==> src/rtl/lock_range_sweeper.sv <==
// lock_range_sweeper
// Sequencer for ADPLL lock-range characterisation. It steps the PhaseAccum k value
// across a programmed range and waits a settle time at each point. It then
// qualifies the RingADPLL phase error over a measurement window and records the
// lowest and highest k at which the loop locked.
//
// Build option: ADPLL_STEP_RESET_EN
//   defined   - the ADPLL is held in reset for RST_CYCLES at the start of every
//               point, so each point is a fresh acquisition (pull-in range).
//   undefined - no per-point reset, adpll_rst_o is tied low and the loop tracks
//               across steps (hold-in range).
module lock_range_sweeper #(
  parameter int ACCUM_WIDTH   = 12,
  parameter int ERR_WIDTH     = 8,
  parameter int SETTLE_CYCLES = 65536,
  parameter int MEAS_CYCLES   = 4096,
  parameter int LOCK_THRESH   = 2,
  parameter int RST_CYCLES    = 16
) (
  input  logic                        fpga_clk_i,
  input  logic                        rst_n_i,
  input  logic                        start_i,
  input  logic                        abort_i,
  input  logic [ACCUM_WIDTH-1:0]      k_start_i,
  input  logic [ACCUM_WIDTH-1:0]      k_end_i,
  input  logic [ACCUM_WIDTH-1:0]      k_step_i,
  input  logic signed [ERR_WIDTH-1:0] error_i,
  output logic [ACCUM_WIDTH-1:0]      k_val_o,
  output logic                        adpll_rst_o,
  output logic                        busy_o,
  output logic                        done_o,
  output logic                        locked_o,
  output logic                        lock_found_o,
  output logic [ACCUM_WIDTH-1:0]      lock_lo_o,
  output logic [ACCUM_WIDTH-1:0]      lock_hi_o
);

  // One shared phase counter serves PRST, SETTLE and MEAS, so it is sized for
  // the longest of the three phases.
  localparam int MaxSetMeas = (SETTLE_CYCLES > MEAS_CYCLES) ? SETTLE_CYCLES : MEAS_CYCLES;
  localparam int MaxCycles  = (MaxSetMeas > RST_CYCLES) ? MaxSetMeas : RST_CYCLES;
  localparam int CntW       = $clog2(MaxCycles + 1);

  localparam logic [CntW-1:0] SettleLast = CntW'(SETTLE_CYCLES - 1);
  localparam logic [CntW-1:0] MeasLast   = CntW'(MEAS_CYCLES - 1);
`ifdef ADPLL_STEP_RESET_EN
  localparam logic [CntW-1:0] RstLast    = CntW'(RST_CYCLES - 1);
`endif

  // Most negative error code and the largest positive magnitude it saturates to.
  localparam logic [ERR_WIDTH-1:0] ErrMin    = {1'b1, {(ERR_WIDTH-1){1'b0}}};
  localparam logic [ERR_WIDTH-1:0] ErrMaxPos = {1'b0, {(ERR_WIDTH-1){1'b1}}};

  typedef enum logic [2:0] {
    IDLE,
    PRST,
    SETTLE,
    MEAS,
    STEP,
    DONE
  } state_t;

  state_t                 state_q;
  logic [ACCUM_WIDTH-1:0] kVal_q;
  logic [ACCUM_WIDTH-1:0] kEnd_q;
  logic [ACCUM_WIDTH-1:0] kStep_q;
  logic [CntW-1:0]        cnt_q;
  logic                   winOk_q;
  logic                   busy_q;
  logic                   done_q;
  logic                   locked_q;
  logic                   lockFound_q;
  logic [ACCUM_WIDTH-1:0] lockLo_q;
  logic [ACCUM_WIDTH-1:0] lockHi_q;
`ifdef ADPLL_STEP_RESET_EN
  logic                   adpllRst_q;
`endif

  logic [ERR_WIDTH-1:0]   errMag;
  logic                   sampleOk;
  logic [ACCUM_WIDTH:0]   kNext_d;
  logic                   stepPastEnd;
  logic                   windowLocked;

  // Magnitude of the signed phase error; the most negative code has no positive
  // twin, so it saturates to the largest positive value instead of wrapping.
  always_comb begin
    errMag = error_i;
    if (error_i == ErrMin) begin
      errMag = ErrMaxPos;
    end else if (error_i[ERR_WIDTH-1]) begin
      errMag = -error_i;
    end
  end

  // Per-sample lock test and the extra-bit next-k sum used to catch both the
  // range end and a carry out of the k register.
  always_comb begin
    sampleOk     = (errMag <= ERR_WIDTH'(LOCK_THRESH));
    windowLocked = winOk_q && sampleOk;
    kNext_d      = {1'b0, kVal_q} + {1'b0, kStep_q};
    stepPastEnd  = kNext_d[ACCUM_WIDTH] || (kNext_d[ACCUM_WIDTH-1:0] > kEnd_q);
  end

  // Sweep sequencer: single registered FSM owning k, the phase counter and all results.
  always_ff @(posedge fpga_clk_i) begin
    if (!rst_n_i) begin
      state_q     <= IDLE;
      kVal_q      <= '0;
      kEnd_q      <= '0;
      kStep_q     <= '0;
      cnt_q       <= '0;
      winOk_q     <= 1'b0;
      busy_q      <= 1'b0;
      done_q      <= 1'b0;
      locked_q    <= 1'b0;
      lockFound_q <= 1'b0;
      lockLo_q    <= '0;
      lockHi_q    <= '0;
`ifdef ADPLL_STEP_RESET_EN
      adpllRst_q  <= 1'b0;
`endif
    end else begin
      done_q <= 1'b0;
      if (abort_i && (state_q == PRST || state_q == SETTLE ||
                      state_q == MEAS || state_q == STEP)) begin
        // Abort drops any partial window; locked_o keeps the last full result.
        state_q <= DONE;
        done_q  <= 1'b1;
        busy_q  <= 1'b0;
        cnt_q   <= '0;
`ifdef ADPLL_STEP_RESET_EN
        adpllRst_q <= 1'b0;
`endif
      end else begin
        case (state_q)
          IDLE: begin
            if (start_i && !abort_i) begin
              kVal_q      <= k_start_i;
              kEnd_q      <= k_end_i;
              kStep_q     <= (k_step_i == '0) ? ACCUM_WIDTH'(1) : k_step_i;
              lockFound_q <= 1'b0;
              lockLo_q    <= '0;
              lockHi_q    <= '0;
              locked_q    <= 1'b0;
              busy_q      <= 1'b1;
              cnt_q       <= '0;
`ifdef ADPLL_STEP_RESET_EN
              adpllRst_q  <= 1'b1;
              state_q     <= PRST;
`else
              state_q     <= SETTLE;
`endif
            end
          end

`ifdef ADPLL_STEP_RESET_EN
          PRST: begin
            if (cnt_q == RstLast) begin
              cnt_q      <= '0;
              adpllRst_q <= 1'b0;
              state_q    <= SETTLE;
            end else begin
              cnt_q <= cnt_q + 1'b1;
            end
          end
`else
          PRST: begin
            busy_q  <= 1'b0;
            state_q <= IDLE;
          end
`endif

          SETTLE: begin
            if (cnt_q == SettleLast) begin
              cnt_q   <= '0;
              winOk_q <= 1'b1;
              state_q <= MEAS;
            end else begin
              cnt_q <= cnt_q + 1'b1;
            end
          end

          MEAS: begin
            if (!sampleOk) begin
              winOk_q <= 1'b0;
            end
            if (cnt_q == MeasLast) begin
              cnt_q    <= '0;
              locked_q <= windowLocked;
              state_q  <= STEP;
              if (windowLocked) begin
                lockFound_q <= 1'b1;
                lockHi_q    <= kVal_q;
                if (!lockFound_q) begin
                  lockLo_q <= kVal_q;
                end
              end
            end else begin
              cnt_q <= cnt_q + 1'b1;
            end
          end

          STEP: begin
            if (stepPastEnd) begin
              state_q <= DONE;
              done_q  <= 1'b1;
              busy_q  <= 1'b0;
            end else begin
              kVal_q <= kNext_d[ACCUM_WIDTH-1:0];
              cnt_q  <= '0;
`ifdef ADPLL_STEP_RESET_EN
              adpllRst_q <= 1'b1;
              state_q    <= PRST;
`else
              state_q    <= SETTLE;
`endif
            end
          end

          DONE: begin
            state_q <= IDLE;
          end

          default: begin
            busy_q  <= 1'b0;
            state_q <= IDLE;
          end
        endcase
      end
    end
  end

  assign k_val_o      = kVal_q;
  assign busy_o       = busy_q;
  assign done_o       = done_q;
  assign locked_o     = locked_q;
  assign lock_found_o = lockFound_q;
  assign lock_lo_o    = lockLo_q;
  assign lock_hi_o    = lockHi_q;
`ifdef ADPLL_STEP_RESET_EN
  assign adpll_rst_o  = adpllRst_q;
`else
  assign adpll_rst_o  = 1'b0;
`endif

endmodule
==> config.mk <==
export PLATFORM = asap7
export DESIGN_NAME = lock_range_sweeper
export DESIGN_NICKNAME = d
export VERILOG_FILES = /design/src/rtl/lock_range_sweeper.sv
export SDC_FILE = /design/constraint.sdc
export NUM_CORES = 1
export LEC_CHECK = 0
export BUFFER_PORTS_ARGS = -buffer_cell BUFx2_ASAP7_75t_R
export CAP_MARGIN = 15
export CELL_PAD_IN_SITES_DETAIL_PLACEMENT = 2
export CELL_PAD_IN_SITES_GLOBAL_PLACEMENT = 2
export CORE_MARGIN = 1
export CORE_UTILIZATION = 37
export CORNER = BC
export DETAILED_ROUTE_END_ITERATION = 8
export GPL_ROUTABILITY_DRIVEN = 0
export PLACE_DENSITY_LB_ADDON = 0.2
export SLEW_MARGIN = 5
export SYNTH_ARGS = -nofsm -noshare
export SYNTH_HDL_FRONTEND = slang
export SYNTH_SLANG_ARGS = --single-unit
==> constraint.sdc <==
# times in ps, capacitances in fF
create_clock -name fpga_clk_i -period 457 [get_ports fpga_clk_i]
set_input_delay 22.85 -clock fpga_clk_i [delete_from_list [all_inputs] [get_ports fpga_clk_i]]
set_output_delay 22.85 -clock fpga_clk_i [all_outputs]
set_load 0.5 [all_outputs]
==> asap7_excerpts/config.mk <==
# Some lines of asap7/config.mk
# A value set with ?= is a default, which the design's own settings replace.
export DONT_USE_CELLS          = *x1p*_ASAP7* *xp*_ASAP7*
export DONT_USE_CELLS          += SDF* ICG*
export IO_PLACER_H             ?= M4
export IO_PLACER_V             ?= M5
export MIN_ROUTING_LAYER       ?= M2
export MIN_CLK_ROUTING_LAYER   ?= M4
export MAX_ROUTING_LAYER       ?= M7
==> asap7_excerpts/tech.lef <==
# Some lines of asap7/lef/asap7_tech_1x_201209.lef
LAYER M1
  TYPE ROUTING ;
  DIRECTION VERTICAL ;
  PITCH 0.036 ;
  WIDTH 0.018 ;
END M1
LAYER M2
  TYPE ROUTING ;
  DIRECTION HORIZONTAL ;
  WIDTH 0.018 ;
  PITCH 0.045 0.036 ;
END M2
LAYER M3
  TYPE ROUTING ;
  DIRECTION VERTICAL ;
  PITCH 0.036 ;
  WIDTH 0.018 ;
END M3
LAYER M4
  TYPE ROUTING ;
  DIRECTION HORIZONTAL ;
  PITCH 0.048 ;
  WIDTH 0.024 ;
END M4
LAYER M5
  TYPE ROUTING ;
  DIRECTION VERTICAL ;
  PITCH 0.048 ;
  WIDTH 0.024 ;
END M5
LAYER M6
  TYPE ROUTING ;
  DIRECTION HORIZONTAL ;
  PITCH 0.064 ;
  WIDTH 0.032 ;
END M6
LAYER M7
  TYPE ROUTING ;
  DIRECTION VERTICAL ;
  PITCH 0.064 ;
  WIDTH 0.032 ;
  TYPE ROUTING ;
  DIRECTION VERTICAL ;
END M7
# Some lines of asap7/lef/asap7sc7p5t_28_R_1x_220121a.lef
SITE asap7sc7p5t
  CLASS CORE ;
  SIZE 0.054 BY 0.270 ;
END asap7sc7p5t
==> asap7_excerpts/setRC.tcl <==
# Some lines of asap7/setRC.tcl
# Resistance in kohm and capacitance in fF, per um of wire. Final timing uses extracted values instead.
set_layer_rc -layer M2 -resistance 4.62311E-02 -capacitance 1.84542E-01
set_layer_rc -layer M3 -resistance 3.63251E-02 -capacitance 1.53955E-01
set_layer_rc -layer M4 -resistance 2.03083E-02 -capacitance 1.89434E-01
set_layer_rc -layer M5 -resistance 1.93005E-02 -capacitance 1.71593E-01
set_layer_rc -layer M6 -resistance 1.18619E-02 -capacitance 1.76146E-01
set_layer_rc -layer M7 -resistance 1.25311E-02 -capacitance 1.47030E-01
set_wire_rc -signal -resistance 3.23151E-02 -capacitance 1.73323E-01
set_wire_rc -clock -resistance 5.13971E-02 -capacitance 1.44549E-01
==> asap7_excerpts/cells.lib <==
/* Parts of the Liberty data used for synthesis and timing (excerpt, values as in the source). It
   holds, for a selection of cell families, the type with the most total area after synthesis (run
   1). Some cells of the worst setup path after synthesis (run 1) are included. Delay tables are
   given for some arcs of that path. Of an arc's conditions, only those that set its delay on the
   path are kept. The other tables are samples, cut to their first index points. Units and nominal
   conditions, the same in each file, are given once. Everything else is left out. */
/* asap7/lib/NLDM/asap7sc7p5t_AO_RVT_FF_nldm_211120.lib.gz */
library (asap7sc7p5t_AO_RVT_FF_nldm_211120) {
  delay_model : table_lookup;
  capacitive_load_unit (1,ff);
  leakage_power_unit : "1pW";
  time_unit : "1ps";
  voltage_unit : "1V";
  nom_temperature : 0;
  nom_voltage : 0.77;
  operating_conditions (PVT_0P77V_0C) {
    process : 1;
    temperature : 0;
    voltage : 0.77;
  }
  cell (AO21x1_ASAP7_75t_R) {
    area : 0.08748;
    leakage_power () {
      value : 82.0151;
    }
    pin (Y) {
      direction : output;
      function : "(A1 * A2) + (B)";
    }
    pin (A1) {
      direction : input;
      capacitance : 0.620008;
    }
    pin (A2) {
      direction : input;
      capacitance : 0.634173;
    }
    pin (B) {
      direction : input;
      capacitance : 0.634463;
    }
  }
}
/* asap7/lib/NLDM/asap7sc7p5t_INVBUF_RVT_FF_nldm_220122.lib.gz */
library (asap7sc7p5t_INVBUF_RVT_FF_nldm_211120) {
  cell (INVx1_ASAP7_75t_R) {
    area : 0.04374;
    leakage_power () {
      value : 32.6162;
    }
    pin (Y) {
      direction : output;
      function : "!A";
    }
    pin (A) {
      direction : input;
      capacitance : 0.683716;
    }
  }
}
/* asap7/lib/NLDM/asap7sc7p5t_OA_RVT_FF_nldm_211120.lib.gz */
library (asap7sc7p5t_OA_RVT_FF_nldm_211120) {
  lu_table_template (delay_template_7x7_x1) {
    variable_1 : input_net_transition;
    variable_2 : total_output_net_capacitance;
  }
  power_lut_template (power_template_7x7_x1) {
    variable_1 : input_transition_time;
    variable_2 : total_output_net_capacitance;
  }
  cell (OA211x2_ASAP7_75t_R) {
    area : 0.11664;
    leakage_power () {
      value : 109.87;
    }
    pin (Y) {
      direction : output;
      function : "(A1 * B * C) + (A2 * B * C)";
      internal_power () {
        related_pin : "C";
        when : "(!A1 * A2 * B)";
        rise_power (power_template_7x7_x1) {
          index_1 ("5, 10, 20");
          index_2 ("1.44, 2.88");
          values ( \
            "0.241871, 0.248194", \
            "0.239628, 0.245737", \
            "0.236844, 0.242005" \
          );
        }
      }
    }
    pin (A1) {
      direction : input;
      capacitance : 0.541166;
    }
    pin (A2) {
      direction : input;
      capacitance : 0.570419;
    }
    pin (B) {
      direction : input;
      capacitance : 0.437017;
    }
    pin (C) {
      direction : input;
      capacitance : 0.447261;
    }
  }
  cell (OA221x2_ASAP7_75t_R) {
    area : 0.23328;
    pin (Y) {
      direction : output;
      function : "(A1 * B1 * C) + (A1 * B2 * C) + (A2 * B1 * C) + (A2 * B2 * C)";
      timing () {
        related_pin : "B2";
        timing_sense : positive_unate;
        timing_type : combinational;
        when : "(A1 * !A2 * !B1 * C)";
        cell_rise (delay_template_7x7_x1) {
          index_1 ("5, 10, 20, 40, 80, 160, 320");
          index_2 ("1.44, 2.88, 5.76, 11.52, 23.04, 46.08, 92.16");
          values ( \
            "15.7824, 18.3897, 22.7945, 30.7712, 46.0921, 76.4723, 137.123", \
            "16.7979, 19.3881, 23.8049, 31.7756, 47.1044, 77.488, 138.139", \
            "18.6304, 21.2392, 25.6698, 33.6602, 48.9845, 79.3696, 140.023", \
            "21.2141, 23.8652, 28.4062, 36.5276, 51.9217, 82.3039, 142.962", \
            "24.4558, 27.1881, 31.7517, 39.8932, 55.4682, 86.0258, 146.656", \
            "27.8307, 30.736, 35.4226, 43.6696, 59.115, 89.6674, 150.553", \
            "29.5266, 32.7679, 37.873, 46.3823, 61.987, 92.5379, 153.316" \
          );
        }
      }
    }
    pin (A1) {
      direction : input;
      capacitance : 0.961795;
    }
    pin (A2) {
      direction : input;
      capacitance : 1.02501;
    }
    pin (B1) {
      direction : input;
      capacitance : 0.942725;
    }
    pin (B2) {
      direction : input;
      capacitance : 1.00898;
    }
    pin (C) {
      direction : input;
      capacitance : 0.985599;
    }
  }
}
/* asap7/lib/NLDM/asap7sc7p5t_SIMPLE_RVT_FF_nldm_211120.lib.gz */
library (asap7sc7p5t_SIMPLE_RVT_FF_nldm_250407) {
  lu_table_template (delay_template_7x7) {
    variable_1 : input_net_transition;
    variable_2 : total_output_net_capacitance;
  }
  cell (AND2x2_ASAP7_75t_R) {
    area : 0.08748;
    cell_leakage_power : 91.3895;
    leakage_power () {
      value : 91.3895;
    }
    pin (Y) {
      direction : output;
      function : "(A * B)";
    }
    pin (A) {
      direction : input;
      capacitance : 0.565527;
    }
    pin (B) {
      direction : input;
      capacitance : 0.577011;
    }
  }
  cell (AND4x2_ASAP7_75t_R) {
    area : 0.11664;
    pin (Y) {
      direction : output;
      function : "(A * B * C * D)";
      timing () {
        related_pin : "A";
        timing_sense : positive_unate;
        timing_type : combinational;
        cell_rise (delay_template_7x7) {
          index_1 ("5, 10, 20, 40, 80, 160, 320");
          index_2 ("1.44, 2.88, 5.76, 11.52, 23.04, 46.08, 92.16");
          values ( \
            "23.8422, 27.1183, 32.4436, 41.4227, 57.486, 88.2145, 149.085", \
            "25.0184, 28.2908, 33.6164, 42.599, 58.665, 89.3973, 150.262", \
            "27.6553, 30.9214, 36.2378, 45.2048, 61.2894, 92.0315, 152.904", \
            "32.4996, 35.8135, 41.1713, 50.1566, 66.2483, 97.0005, 157.877", \
            "39.3412, 42.6134, 47.9713, 57.1183, 73.4281, 104.274, 165.149", \
            "49.1133, 52.5121, 57.9154, 66.9776, 83.1702, 114.221, 175.365", \
            "62.9647, 66.6798, 72.4223, 81.64, 97.8888, 128.802, 189.971" \
          );
        }
      }
    }
    pin (A) {
      direction : input;
      capacitance : 0.656848;
    }
    pin (B) {
      direction : input;
      capacitance : 0.613642;
    }
    pin (C) {
      direction : input;
      capacitance : 0.611367;
    }
    pin (D) {
      direction : input;
      capacitance : 0.629098;
    }
  }
}
/* asap7/lib/NLDM/asap7sc7p5t_SEQ_RVT_FF_nldm_220123.lib */
library (asap7sc7p5t_SEQ_RVT_FF_nldm_220123) {
  power_lut_template (passive_power_template_7x1) {
    variable_1 : input_transition_time;
  }
  cell (DFFHQNx1_ASAP7_75t_R) {
    area : 0.2916;
    leakage_power () {
      value : 150.698;
    }
    pin (QN) {
      direction : output;
      function : "IQN";
    }
    pin (CLK) {
      direction : input;
      capacitance : 0.52201;
      internal_power () {
        when : "(!D * !QN)";
        fall_power (passive_power_template_7x1) {
          index_1 ("5, 10");
          values ( \
            "0.729938, 0.724046" \
          );
        }
      }
    }
    pin (D) {
      direction : input;
      capacitance : 0.62135;
    }
    ff (IQN,IQNN) {
      clocked_on : "CLK";
      next_state : "!D";
    }
  }
}
* Cells and area after synthesis (run 1), for the excerpt's cell types
** Instances and area
- DFFHQNx1 :: count 85, total area 24.786 µm²
- OA211x2 :: count 38, total area 4.432 µm²
- AND2x2 :: count 43, total area 3.762 µm²
- AO21x1 :: count 42, total area 3.674 µm²
- INVx1 :: count 74, total area 3.237 µm²
- AND4x2 :: count 5, total area 0.583 µm²
- OA221x2 :: count 1, total area 0.233 µm²
- types not in the excerpt (36) :: count 353, total area 38.083 µm²
- all cells :: count 641, total area 78.790 µm²

* Worst setup path after synthesis (run 1), arc by arc
OpenSTA, ideal clock, no wires.
** Start of the path
- Path type :: flip-flop to flip-flop
- Launch clock arrival :: 0.0 ps
** Arc by arc
- DFFHQNx1 :: arc CLK->QN, transitions rise->fall, input transition 0.0 ps, fanout 5, load capacitance 3.54 fF, arc delay 42.1 ps
- INVx1 :: arc A->Y, transitions fall->rise, input transition 27.8 ps, fanout 3, load capacitance 3.17 fF, arc delay 19.0 ps
- FAx1 :: arc A->CON, transitions rise->fall, input transition 24.9 ps, fanout 2, load capacitance 2.00 fF, arc delay 20.5 ps
- MAJx2 :: arc C->Y, transitions fall->fall, input transition 30.2 ps, fanout 1, load capacitance 1.08 fF, arc delay 24.6 ps
- MAJx2 :: arc C->Y, transitions fall->fall, input transition 7.9 ps, fanout 4, load capacitance 3.62 fF, arc delay 23.9 ps
- OR3x2 :: arc B->Y, transitions fall->fall, input transition 14.8 ps, fanout 6, load capacitance 4.47 fF, arc delay 31.6 ps
- OA211x2 :: arc B->Y, transitions fall->fall, input transition 17.9 ps, fanout 1, load capacitance 0.66 fF, arc delay 28.1 ps
- OR4x1 :: arc A->Y, transitions fall->fall, input transition 9.3 ps, fanout 4, load capacitance 2.83 fF, arc delay 30.0 ps
- XOR2x2 :: arc B->Y, transitions fall->rise, input transition 20.5 ps, fanout 2, load capacitance 1.22 fF, arc delay 28.1 ps
- AND4x2 :: arc A->Y, transitions rise->rise, input transition 8.6 ps, fanout 3, load capacitance 1.74 fF, arc delay 25.4 ps
- OR2x2 :: arc B->Y, transitions rise->rise, input transition 12.9 ps, fanout 2, load capacitance 1.57 fF, arc delay 16.1 ps
- OA221x2 :: arc B2->Y, transitions rise->rise, input transition 8.4 ps, fanout 7, load capacitance 6.52 fF, arc delay 24.5 ps
- BUFx6f :: arc A->Y, transitions rise->rise, input transition 23.6 ps, fanout 10, load capacitance 6.53 fF, arc delay 18.0 ps
- AND4x2 :: arc B->Y, transitions rise->rise, input transition 10.3 ps, fanout 1, load capacitance 0.63 fF, arc delay 24.3 ps
- AO21x2 :: arc B->Y, transitions rise->rise, input transition 9.3 ps, fanout 1, load capacitance 0.62 fF, arc delay 11.9 ps
** At the end point
- Data arrival time :: 367.9 ps
- Required time :: 442.0 ps
- Slack :: 74.1 ps

==> metrics.csv, run 1 <==
stage,metric,value,unit
run_status,status,completed,
sta,period_needed,416,ps
routing,drc,0,
sta,finalSetupViolCount,0,
routing,drt-wirelength-per-cell,2.41,µm
routing,vias,5987,
power,p_leak,0.0567,µW
worst_setup_path,cp-start-kind,register,
placed_design,hpwl,1.54,mm
global_routing,grt_pass1_wl,3.13,mm
floorplan,die_area,275,µm²
synth,synth_cells,641,
floorplan,row_count,53,
clock_network,cts_setup_buffers,0,
sta,maxSlewViolCount,0,
power,power_density,16500,mW/mm²
run,maxCapViolCount,0,
synth,yosys_warnings,1,
sta,fin_crit_sh,91.0,%
global_routing,grt_max_degree,62,
clock_network,cts_max_path_buffers,2,
cells_and_area,antennaDiodeCount,0,
worst_setup_path,endpoint_kind,register,
synth,synthTopCellsByArea,"DFFHQNx1 (31%), OA211x2 (5.6%), AND2x2 (4.8%)",
synth,ys_ff_latch,85,
cells_and_area,drive_gt1_share,42.6,%
sta,finalSetupTns,0,ps
sta,fmax,2410,MHz
routing,drtIter0Drc,114,
floorplan,ios,89,
floorplan,coreArea,208,µm²
power,ir_drop,3.53,mV
synth,ys_seq_area_share,31.5,%
worst_setup_path,cp_max_fo,16,
synth,syn_area,78.8,µm²
cells_and_area,final_cell_mix,"BUFx2 (108), DFFHQNx1 (85), INVx1 (74)",
clock_network,cts_tree,done,
clock_network,numCtsBuffers,9,
placed_design,post-place-ws,40.3,ps
synth,yosysTopAreaCell,DFFHQNx1,
routing,firstDrtPassIters,4,
power,p_total,1460,µW
sta,worst_pin_slew,157,ps
cells_and_area,syn2layout_area_growth,12.2,%
clock_network,clk_pin_slew,25,ps
sta,rsz0062_at_grt,false,
sta,skew,4.72,ps
synth,synth_area_per_cell,0.123,µm²
global_routing,grt_pass1_vias,6074,
clock_network,clkSinkCount,85,
synth,syn-num-nets,690,
hold_path,hold_class,input port to register,
global_routing,grt_use_total,8.77,%
worst_setup_path,required,498,ps
sta,fin_ws,41.2,ps
sta,finalHoldViolCount,0,
global_routing,overflow,0,
synth,synth_top_area_share,31.5,%
synth,synth_cell_types,43,
clock_network,cts_max_level,3,
floorplan,die_h,16.6,µm
sta,slew_headroom,51.0,%
clock_network,clkLatencyLatePin,51,ps
routing,wl,2.00,mm
clock_network,root_buffer,BUFx4,
placed_design,portBuffers,87,
sta,hold-worst-slack,2.30,ps
worst_setup_path,crit_arrival,457,ps
floorplan,die_w,16.6,µm
cells_and_area,layout_commonest_cell,BUFx2,
floorplan,initial_utilization,37.9,%
cells_and_area,nets,767,
routing,vias_per_cell,7.22,
routing,ant_nets,0,
worst_setup_path,critical_path_class,register to register,
[flip-flops by register name, summed over array words and instances, names as in the netlist, 3 cells and up]
register	flops
cnt_q	17
kEnd_q	12
kStep_q	12
k_val_o	12
lock_hi_o	12
lock_lo_o	12
state_q	3
[layout make-up]
class | count | area (µm²)
fill | 1355 | 119
multi-input combinational | 434 | 46.3
sequential | 85 | 24.8
timing repair buffer | 113 | 8.31
inverter | 74 | 3.24
tap | 106 | 3.09
clock buffer | 11 | 1.79
clock inverter | 5 | 0.758
tie | 1 | 0.0437
[what timing repair did]
action	CTS	global route
resized for setup	0	0
hold buffers	18	3
endpoints found under the hold margin	18	3
[where the power goes]
part | internal, µW | switching, µW | total (µW)
registers | 356 | 80.2 | 436
logic | 378 | 411 | 789
clock network | 115 | 117 | 233
total | 850 | 609 | 1460
[synthesized netlist by cell type, drive strengths merged]
library cell / n
OA21: 31
XOR2: 17
AOI22: 4
OA211: 38
NAND2: 38
NOR2: 28
AOI21: 13
AO21: 44
NOR3: 2
OR4: 10
OAI22: 15
BUF: 47
OR3: 33
AND4: 18
AND2: 43
DFFHQN: 85
OA221: 1
AOI211: 5
OR5: 4
AO22: 1
INV: 74
AO32: 9
TIELO: 1
OAI21: 12
AO211: 1
AND3: 21
AOI221: 1
XNOR2: 9
AO221: 2
OR2: 17
OA222: 2
MAJ: 14
FA: 1
[worst paths after layout]
path                              startpoint            to  slack (ps)  depth (start not counted)
worst max-delay path              k_val_o[1]    k_val_o[3]          41                         13
worst min-delay path             k_end_i[11]    kEnd_q[11]           2                          3
worst max register to register    k_val_o[1]    k_val_o[3]          41                         13
worst min register to register  lock_hi_o[3]  lock_hi_o[3]          49                          2
[layer usage]
| metal | track usage [%] | vias to the layer above | wire length (µm) | part of all wire [%] |
|---|---|---|---|---|
| M1 | - | 2361 | - | - |
| M2 | 20.1 | 3352 | 861 | 43 |
| M3 | 18.0 | 225 | 978 | 49 |
| M4 | 2.27 | 47 | 105 | 5.3 |
| M5 | 2.11 | 2 | 50 | 2.5 |
| M6 | 0 | 0 | 0 | 0 |
| M7 | 0 | - | 0 | 0 |
[logic make-up (layout without fill, tap and decap cells)]
kind of cell / Yosys count / after routing / share of synthesized area (%)
AND/OR/NAND/NOR: 214 / 214 / 24.8
AO/OA/AOI/OAI: 179 / 179 / 26.1
buffers and inverters: 121 / 203 / 9.66
flip-flops: 85 / 85 / 31.5
XOR/XNOR: 26 / 26 / 5.37
adder cells (fa/ha/maj): 15 / 15 / 2.59
other: 1 / 1 / 0.0555
[stage by stage]
stage	util [%]	cells	cell area, µm²
finish	42.5	829	88.4
detailed placement	40.5	792	84.3
global placement	40.5	792	84.3
global route	42.5	829	88.4
floorplan	-	641	78.8
CTS	42.4	826	88.2
[worst max-delay path, stage by stage, from the launching register on]
cell      delay (ps)
DFFHQNx1          51
INVx1             22
FAx1              22
MAJx2             25
MAJx2             25
OR3x2             33
OA211x2           29
OR4x1             31
XOR2x2            30
AND2x2            16
AOI22x1           12
OA221x2           42
NAND2x2           32
OA211x2           27
(Power assumes the default switching activity.)
==> run 2: changes to the inputs <==
- MAX_ROUTING_LAYER: unset -> M5
==> run 2 against run 1 <==
Net effect:
- register-to-register slack better by 2 ps
- die area stayed put
- sequential share of layout area hardly changed
- combinational power hardly changed
- first-iteration DRC count is 25% higher
- cell count is 0.36% lower
- utilization hardly changed
- global-route usage is 2.5 points higher
- critical path depth stayed put
- fmax is 0.52% higher
- hold slack better by 0.46 ps
==> metrics.csv, run 2 (synthesized netlist as in run 1, its figures left out) <==
stage,metric,value,unit,change
run_status,status,completed,,
global_routing,m2_usage,20.0,%,-0.039 points
routing,ant_nets,0,,unchanged
floorplan,coreArea,208,µm²,unchanged
clock_network,numCtsBuffers,9,,unchanged
floorplan,row_count,53,,unchanged
worst_setup_path,cp-start-kind,register,,
clock_network,cts_max_path_buffers,2,,unchanged
sta,rsz0062_at_grt,false,,
floorplan,ios,89,,unchanged
routing,drc,0,,unchanged
sta,period_needed,414,ps,-2.14 ps
routing,vias,5866,,-2.0%
clock_network,clkLatencyLatePin,50,ps,about the same
worst_setup_path,critical_path_class,register to register,,
cells_and_area,largest_register_ff_count,17,,unchanged
sta,finalSetupViolCount,0,,unchanged
sta,worst_pin_slew,161,ps,+4.30 ps
cells_and_area,regMostFlops,cnt_q,,
routing,drtIter0Drc,142,,+25%
cells_and_area,drive_gt1_share,42.4,%,-0.24 points
power,power_density,16700,mW/mm²,+1.0%
clock_network,clk_pin_slew,24,ps,about the same
clock_network,cts-resized-gates,0,,unchanged
sta,finalSetupTns,0,ps,unchanged
floorplan,die_h,16.6,µm,unchanged
hold_path,hold_class,input port to register,,
sta,fmax,2420,MHz,+0.52%
global_routing,use_m3,17.9,%,-0.14 points
cells_and_area,final_cell_mix,"BUFx2 (105), DFFHQNx1 (85), INVx1 (74)",,
power,p_total,1470,µW,+0.99%
floorplan,die_w,16.6,µm,unchanged
clock_network,cts_hold_buf,18,,unchanged
clock_network,clkSinkCount,85,,unchanged
placed_design,hpwl,1.53,mm,-0.64%
global_routing,grt_max_degree,62,,unchanged
cells_and_area,layout_commonest_cell,BUFx2,,
global_routing,grt_pass1_wl,3.12,mm,-0.29%
routing,drt-wirelength-per-cell,2.38,µm,-1.0%
global_routing,overflow,0,,unchanged
floorplan,die_area,275,µm²,unchanged
worst_setup_path,endpoint_kind,register,,
global_routing,gr-usage-m4,2.27,%,unchanged
power,p_leak,0.0568,µW,+0.11%
global_routing,grt_use_total,11.3,%,+2.5 points
placed_design,portBuffers,87,,unchanged
sta,slew_headroom,49.6,%,-1.3 points
sta,finalHoldViolCount,0,,unchanged
routing,vias_per_cell,7.10,,-1.7%
run,maxCapViolCount,0,,unchanged
worst_setup_path,crit_arrival,463,ps,+6 ps
sta,maxSlewViolCount,0,,unchanged
sta,skew,4.17,ps,-0.546 ps
sta,fin_crit_sh,90.5,%,-0.47 points
global_routing,grt-busiest-layer,M2,,
cells_and_area,nets,764,,-0.39%
global_routing,grt_pass1_vias,6037,,-0.61%
clock_network,cts_setup_buffers,0,,unchanged
floorplan,initial_utilization,37.9,%,unchanged
worst_setup_path,required,507,ps,+8 ps
clock_network,root_buffer,BUFx4,,
cells_and_area,syn2layout_area_growth,12.1,%,about the same
routing,wl,1.97,mm,-1.4%
clock_network,cts_tree,done,,
clock_network,cts_max_level,3,,unchanged
worst_setup_path,cp_max_fo,17,,+1
cells_and_area,antennaDiodeCount,0,,unchanged
power,ir_drop,3.30,mV,-6.6%
routing,firstDrtPassIters,4,,unchanged
==> run 2: changes by cell type in the layout (fill, tap and decap cells not counted), sizes merged <==
cell | previous run | this run
BUF | 124 | 122
INV | 78 | 77
==> run 2: area by class of cell <==
type / instances / area [µm²]
flip-flops and latches: 85 / 24.8
multi-input cells: 434 / 46.3
inverters: 74 / 3.24
clock inverters: 4 / 0.700
tie cells: 1 / 0.0437
repair buffers: 110 / 8.09
clock buffers: 12 / 2.03
well taps: 106 / 3.09
fillers: 1325 / 120
==> run 2: per-stage QoR <==
stage / setup slack, ps / area, µm² / std cells / utilization (%) / hold WS, ps
floorplan: 74.1 / 78.8 / 641 / - / 33.9
global placement: 48.7 / 84.3 / 792 / 40.5 / 45.3
detailed placement: 41.4 / 84.3 / 792 / 40.5 / 45.4
CTS: 46.0 / 88.3 / 826 / 42.5 / 0.681
global route: 32.0 / 88.3 / 826 / 42.5 / 0.273
finish: 43.4 / 88.3 / 826 / 42.5 / 2.75
==> run 2: worst paths after layout <==
check                               endpoint  cells past startpoint    startpoint  slack [ps]
worst max-delay path               cnt_q[14]                     13    k_val_o[1]          43
worst max register to register     cnt_q[14]                     13    k_val_o[1]          43
worst min register to register  lock_hi_o[4]                      2  lock_hi_o[4]          49
worst min-delay path               kEnd_q[9]                      3    k_end_i[9]           3
==> run 2: per-layer routing <==
metal / routed length [µm] / share of wire, %
M2: 858 / 44
M3: 954 / 48
M4: 108 / 5.5
M5: 46 / 2.3
M6: 0 / 0
M7: 0 / 0
==> run 2: worst max-delay path, cell delays in order, from the launching register on <==
cell and delay, ps:
DFFHQNx1 50, INVx1 22, FAx1 22, MAJx2 25
MAJx2 25, OR3x2 33, OA211x2 29, OR4x1 31
XOR2x2 30, AND4x2 28, OR2x2 17, OA222x2 54
OAI21x1 15, AO32x1 25
==> run 2: where the power goes <==
group	internal, µW	leakage [µW]	switching (µW)
registers	356	0.0139	80.2
logic	378	0.0406	411
clock network	129	0.00224	118
==> run 3: changes to the inputs <==
- RECOVER_POWER: unset -> 100
==> run 3 against run 2 <==
Net effect:
- hold slack about the same
- non-clock buffer count is the same
- setup slack lost 4.3 ps
- register-to-register slack worse by 4 ps
- design area about the same
- via count about the same
- critical path depth stayed put
- flip-flop and latch count did not move
==> metrics.csv, run 3 (synthesized netlist as in run 1, its figures left out) <==
stage,metric,value,unit,change
run_status,status,completed,,
sta,worst_pin_slew,161,ps,-0.242 ps
cells_and_area,antennaDiodeCount,0,,unchanged
worst_setup_path,cp-start-kind,register,,
floorplan,coreArea,208,µm²,unchanged
placed_design,portBuffers,87,,unchanged
sta,hold-worst-slack,2.80,ps,+0.0436 ps
power,p_leak,0.0566,µW,-0.32%
cells_and_area,layout_commonest_cell,BUFx2,,
worst_setup_path,required,504,ps,-3 ps
sta,rsz0062_at_grt,false,,
placed_design,hpwl,1.53,mm,unchanged
routing,drt-wirelength-per-cell,2.39,µm,+0.15%
floorplan,die_h,16.6,µm,unchanged
sta,slew_headroom,49.7,%,+0.076 points
hold_path,hp-start,k_end_i[6],,
cells_and_area,syn2layout_area_growth,12.0,%,about the same
global_routing,grt_pass1_vias,6037,,unchanged
routing,wl,1.97,mm,+0.15%
routing,m3_length,960,µm,+0.63%
power,p_total,1470,µW,about the same
sta,finalHoldViolCount,0,,unchanged
sta,fmax,2390,MHz,-1.0%
global_routing,m2_usage,20.0,%,unchanged
floorplan,ios,89,,unchanged
worst_setup_path,worstPathCellList,INVx1 > FAx1 > MAJx2 > MAJx2 > OR3x1 > OA211x2 > OR4x1 > XOR2x2 > AND4x2 > OR2x2 > OA222x2 > OA21x2 > NOR2x1,,
clock_network,cts_tree,done,,
global_routing,grt_use_total,11.3,%,unchanged
worst_setup_path,critical_path_class,register to register,,
hold_path,hold-path-cell-count,3,,unchanged
worst_setup_path,cp_max_fo,17,,unchanged
worst_setup_path,reg2reg_depth,13,,unchanged
cells_and_area,nets,764,,unchanged
floorplan,initial_utilization,37.9,%,unchanged
routing,drtIter0Drc,129,,-9.2%
clock_network,clk_pin_slew,23,ps,about the same
routing,vias_per_cell,7.11,,about the same
sta,maxSlewViolCount,0,,unchanged
run,maxCapViolCount,0,,unchanged
cells_and_area,drive_gt1_share,42.2,%,-0.14 points
sta,finalSetupViolCount,0,,unchanged
sta,fin_crit_sh,91.4,%,+0.93 points
sta,skew,4.04,ps,-0.128 ps
clock_network,cts_max_level,3,,unchanged
hold_path,hold_class,input port to register,,
routing,wl_m2,854,µm,-0.47%
floorplan,die_w,16.6,µm,unchanged
sta,period_needed,418,ps,+4.25 ps
global_routing,gr-usage-m4,2.27,%,unchanged
power,ir_drop,3.28,mV,-0.44%
routing,firstDrtPassIters,4,,unchanged
cells_and_area,regMostFlops,cnt_q,,
global_routing,grt_pass1_wl,3.12,mm,unchanged
floorplan,row_count,53,,unchanged
worst_setup_path,crit_path_start,k_val_o[1],,
clock_network,numCtsBuffers,9,,unchanged
global_routing,overflow,0,,unchanged
worst_setup_path,endpoint_kind,register,,
floorplan,die_area,275,µm²,unchanged
global_routing,grt_max_degree,62,,unchanged
routing,vias,5870,,+0.068%
clock_network,clkSinkCount,85,,unchanged
worst_setup_path,critPathMaxStageDelay,54,ps,about the same
cells_and_area,final_cell_mix,"BUFx2 (108), DFFHQNx1 (85), INVx1 (74)",,
worst_setup_path,crit_slowest_cell,OA222x2,,
cells_and_area,nFillCells,1328,,+0.23%
hold_path,min_to,kEnd_q[6],,
worst_setup_path,r2r_end,cnt_q[0],,
worst_setup_path,cpMostUsedCell,MAJx2,,
worst_setup_path,crit_arrival,465,ps,+2 ps
sta,finalSetupTns,0,ps,unchanged
routing,ant_nets,0,,unchanged
cells_and_area,largest_register_ff_count,17,,unchanged
clock_network,clkLatencyLatePin,50,ps,about the same
global_routing,grt-busiest-layer,M2,,
power,power_density,16700,mW/mm²,about the same
clock_network,root_buffer,BUFx4,,
clock_network,cts_max_path_buffers,2,,unchanged
global_routing,use_m3,17.9,%,unchanged
routing,drc,0,,unchanged
worst_setup_path,r2r_slack,39,ps,-4 ps
routing,wl_m4,110,µm,+1.9%
worst_setup_path,rr_startpoint,k_val_o[1],,
-- run 3: cell count changes in the layout (fill, tap and decap cells not counted) --
cell,before,now
BUFx3,5,2
OR3x2,1,0
BUFx2,105,108
OR3x1,32,33
-- run 3: worst max-delay path by stage --
stage	end	slack (ps)	cells after the start
after global placement	cnt_q[15]	49	13
after CTS	cnt_q[15]	46	13
after floorplan	k_val_o[5]	74	14
after detailed placement	cnt_q[8]	41	13
after global routing	cnt_q[8]	26	13
final	cnt_q[0]	39	13
-- run 3: layer usage --
metal,up-vias,part of all wire (%)
M1,2356,-
M2,3250,43
M3,216,49
M4,48,5.6
M5,0,2.3
M6,0,0
M7,-,0
-- run 3: stage by stage --
step                std cells  util (%)  setup WS [ps]  cell area, µm²
finish                    826      42.5           39.1            88.3
floorplan                 641         -           74.1            78.8
global route              826      42.5           26.5            88.3
global placement          792      40.5           48.7            84.3
CTS                       826      42.5           46.0            88.3
detailed placement        792      40.5           41.4            84.3
-- run 3: critical path: cells and delay by family (launching register included) --
family                   cells  cell delay, ps
AND/OR/NAND/NOR              5             117
adder cells (fa/ha/maj)      3              73
AO/OA/AOI/OAI                3             114
buffers and inverters        1              22
XOR/XNOR                     1              30
flip-flops                   1              50
-- run 3: cell type report --
class / instances / area, µm² / share of cell area [%]
clock buffers: 12 / 2.03 / 2.30
clock inverters: 4 / 0.700 / 0.793
inverters: 74 / 3.24 / 3.67
multi-input cells: 434 / 46.3 / 52.5
flip-flops and latches: 85 / 24.8 / 28.1
well taps: 106 / 3.09 / 3.50
tie cells: 1 / 0.0437 / 0.0496
repair buffers: 110 / 8.05 / 9.12
-- run 3: report_power, final --
part / switching [µW] / total (µW) / internal [µW]
Sequential: 80.0 / 436 / 356
Combinational: 411 / 789 / 378
Clock: 118 / 247 / 129
-- run 3: timing repair --
action | 4_1_cts | 5_1_grt
hold buffers | 18 | 0
resized for setup | 0 | 0
setup buffers | 0 | 0
endpoints found under the hold margin | 18 | 0
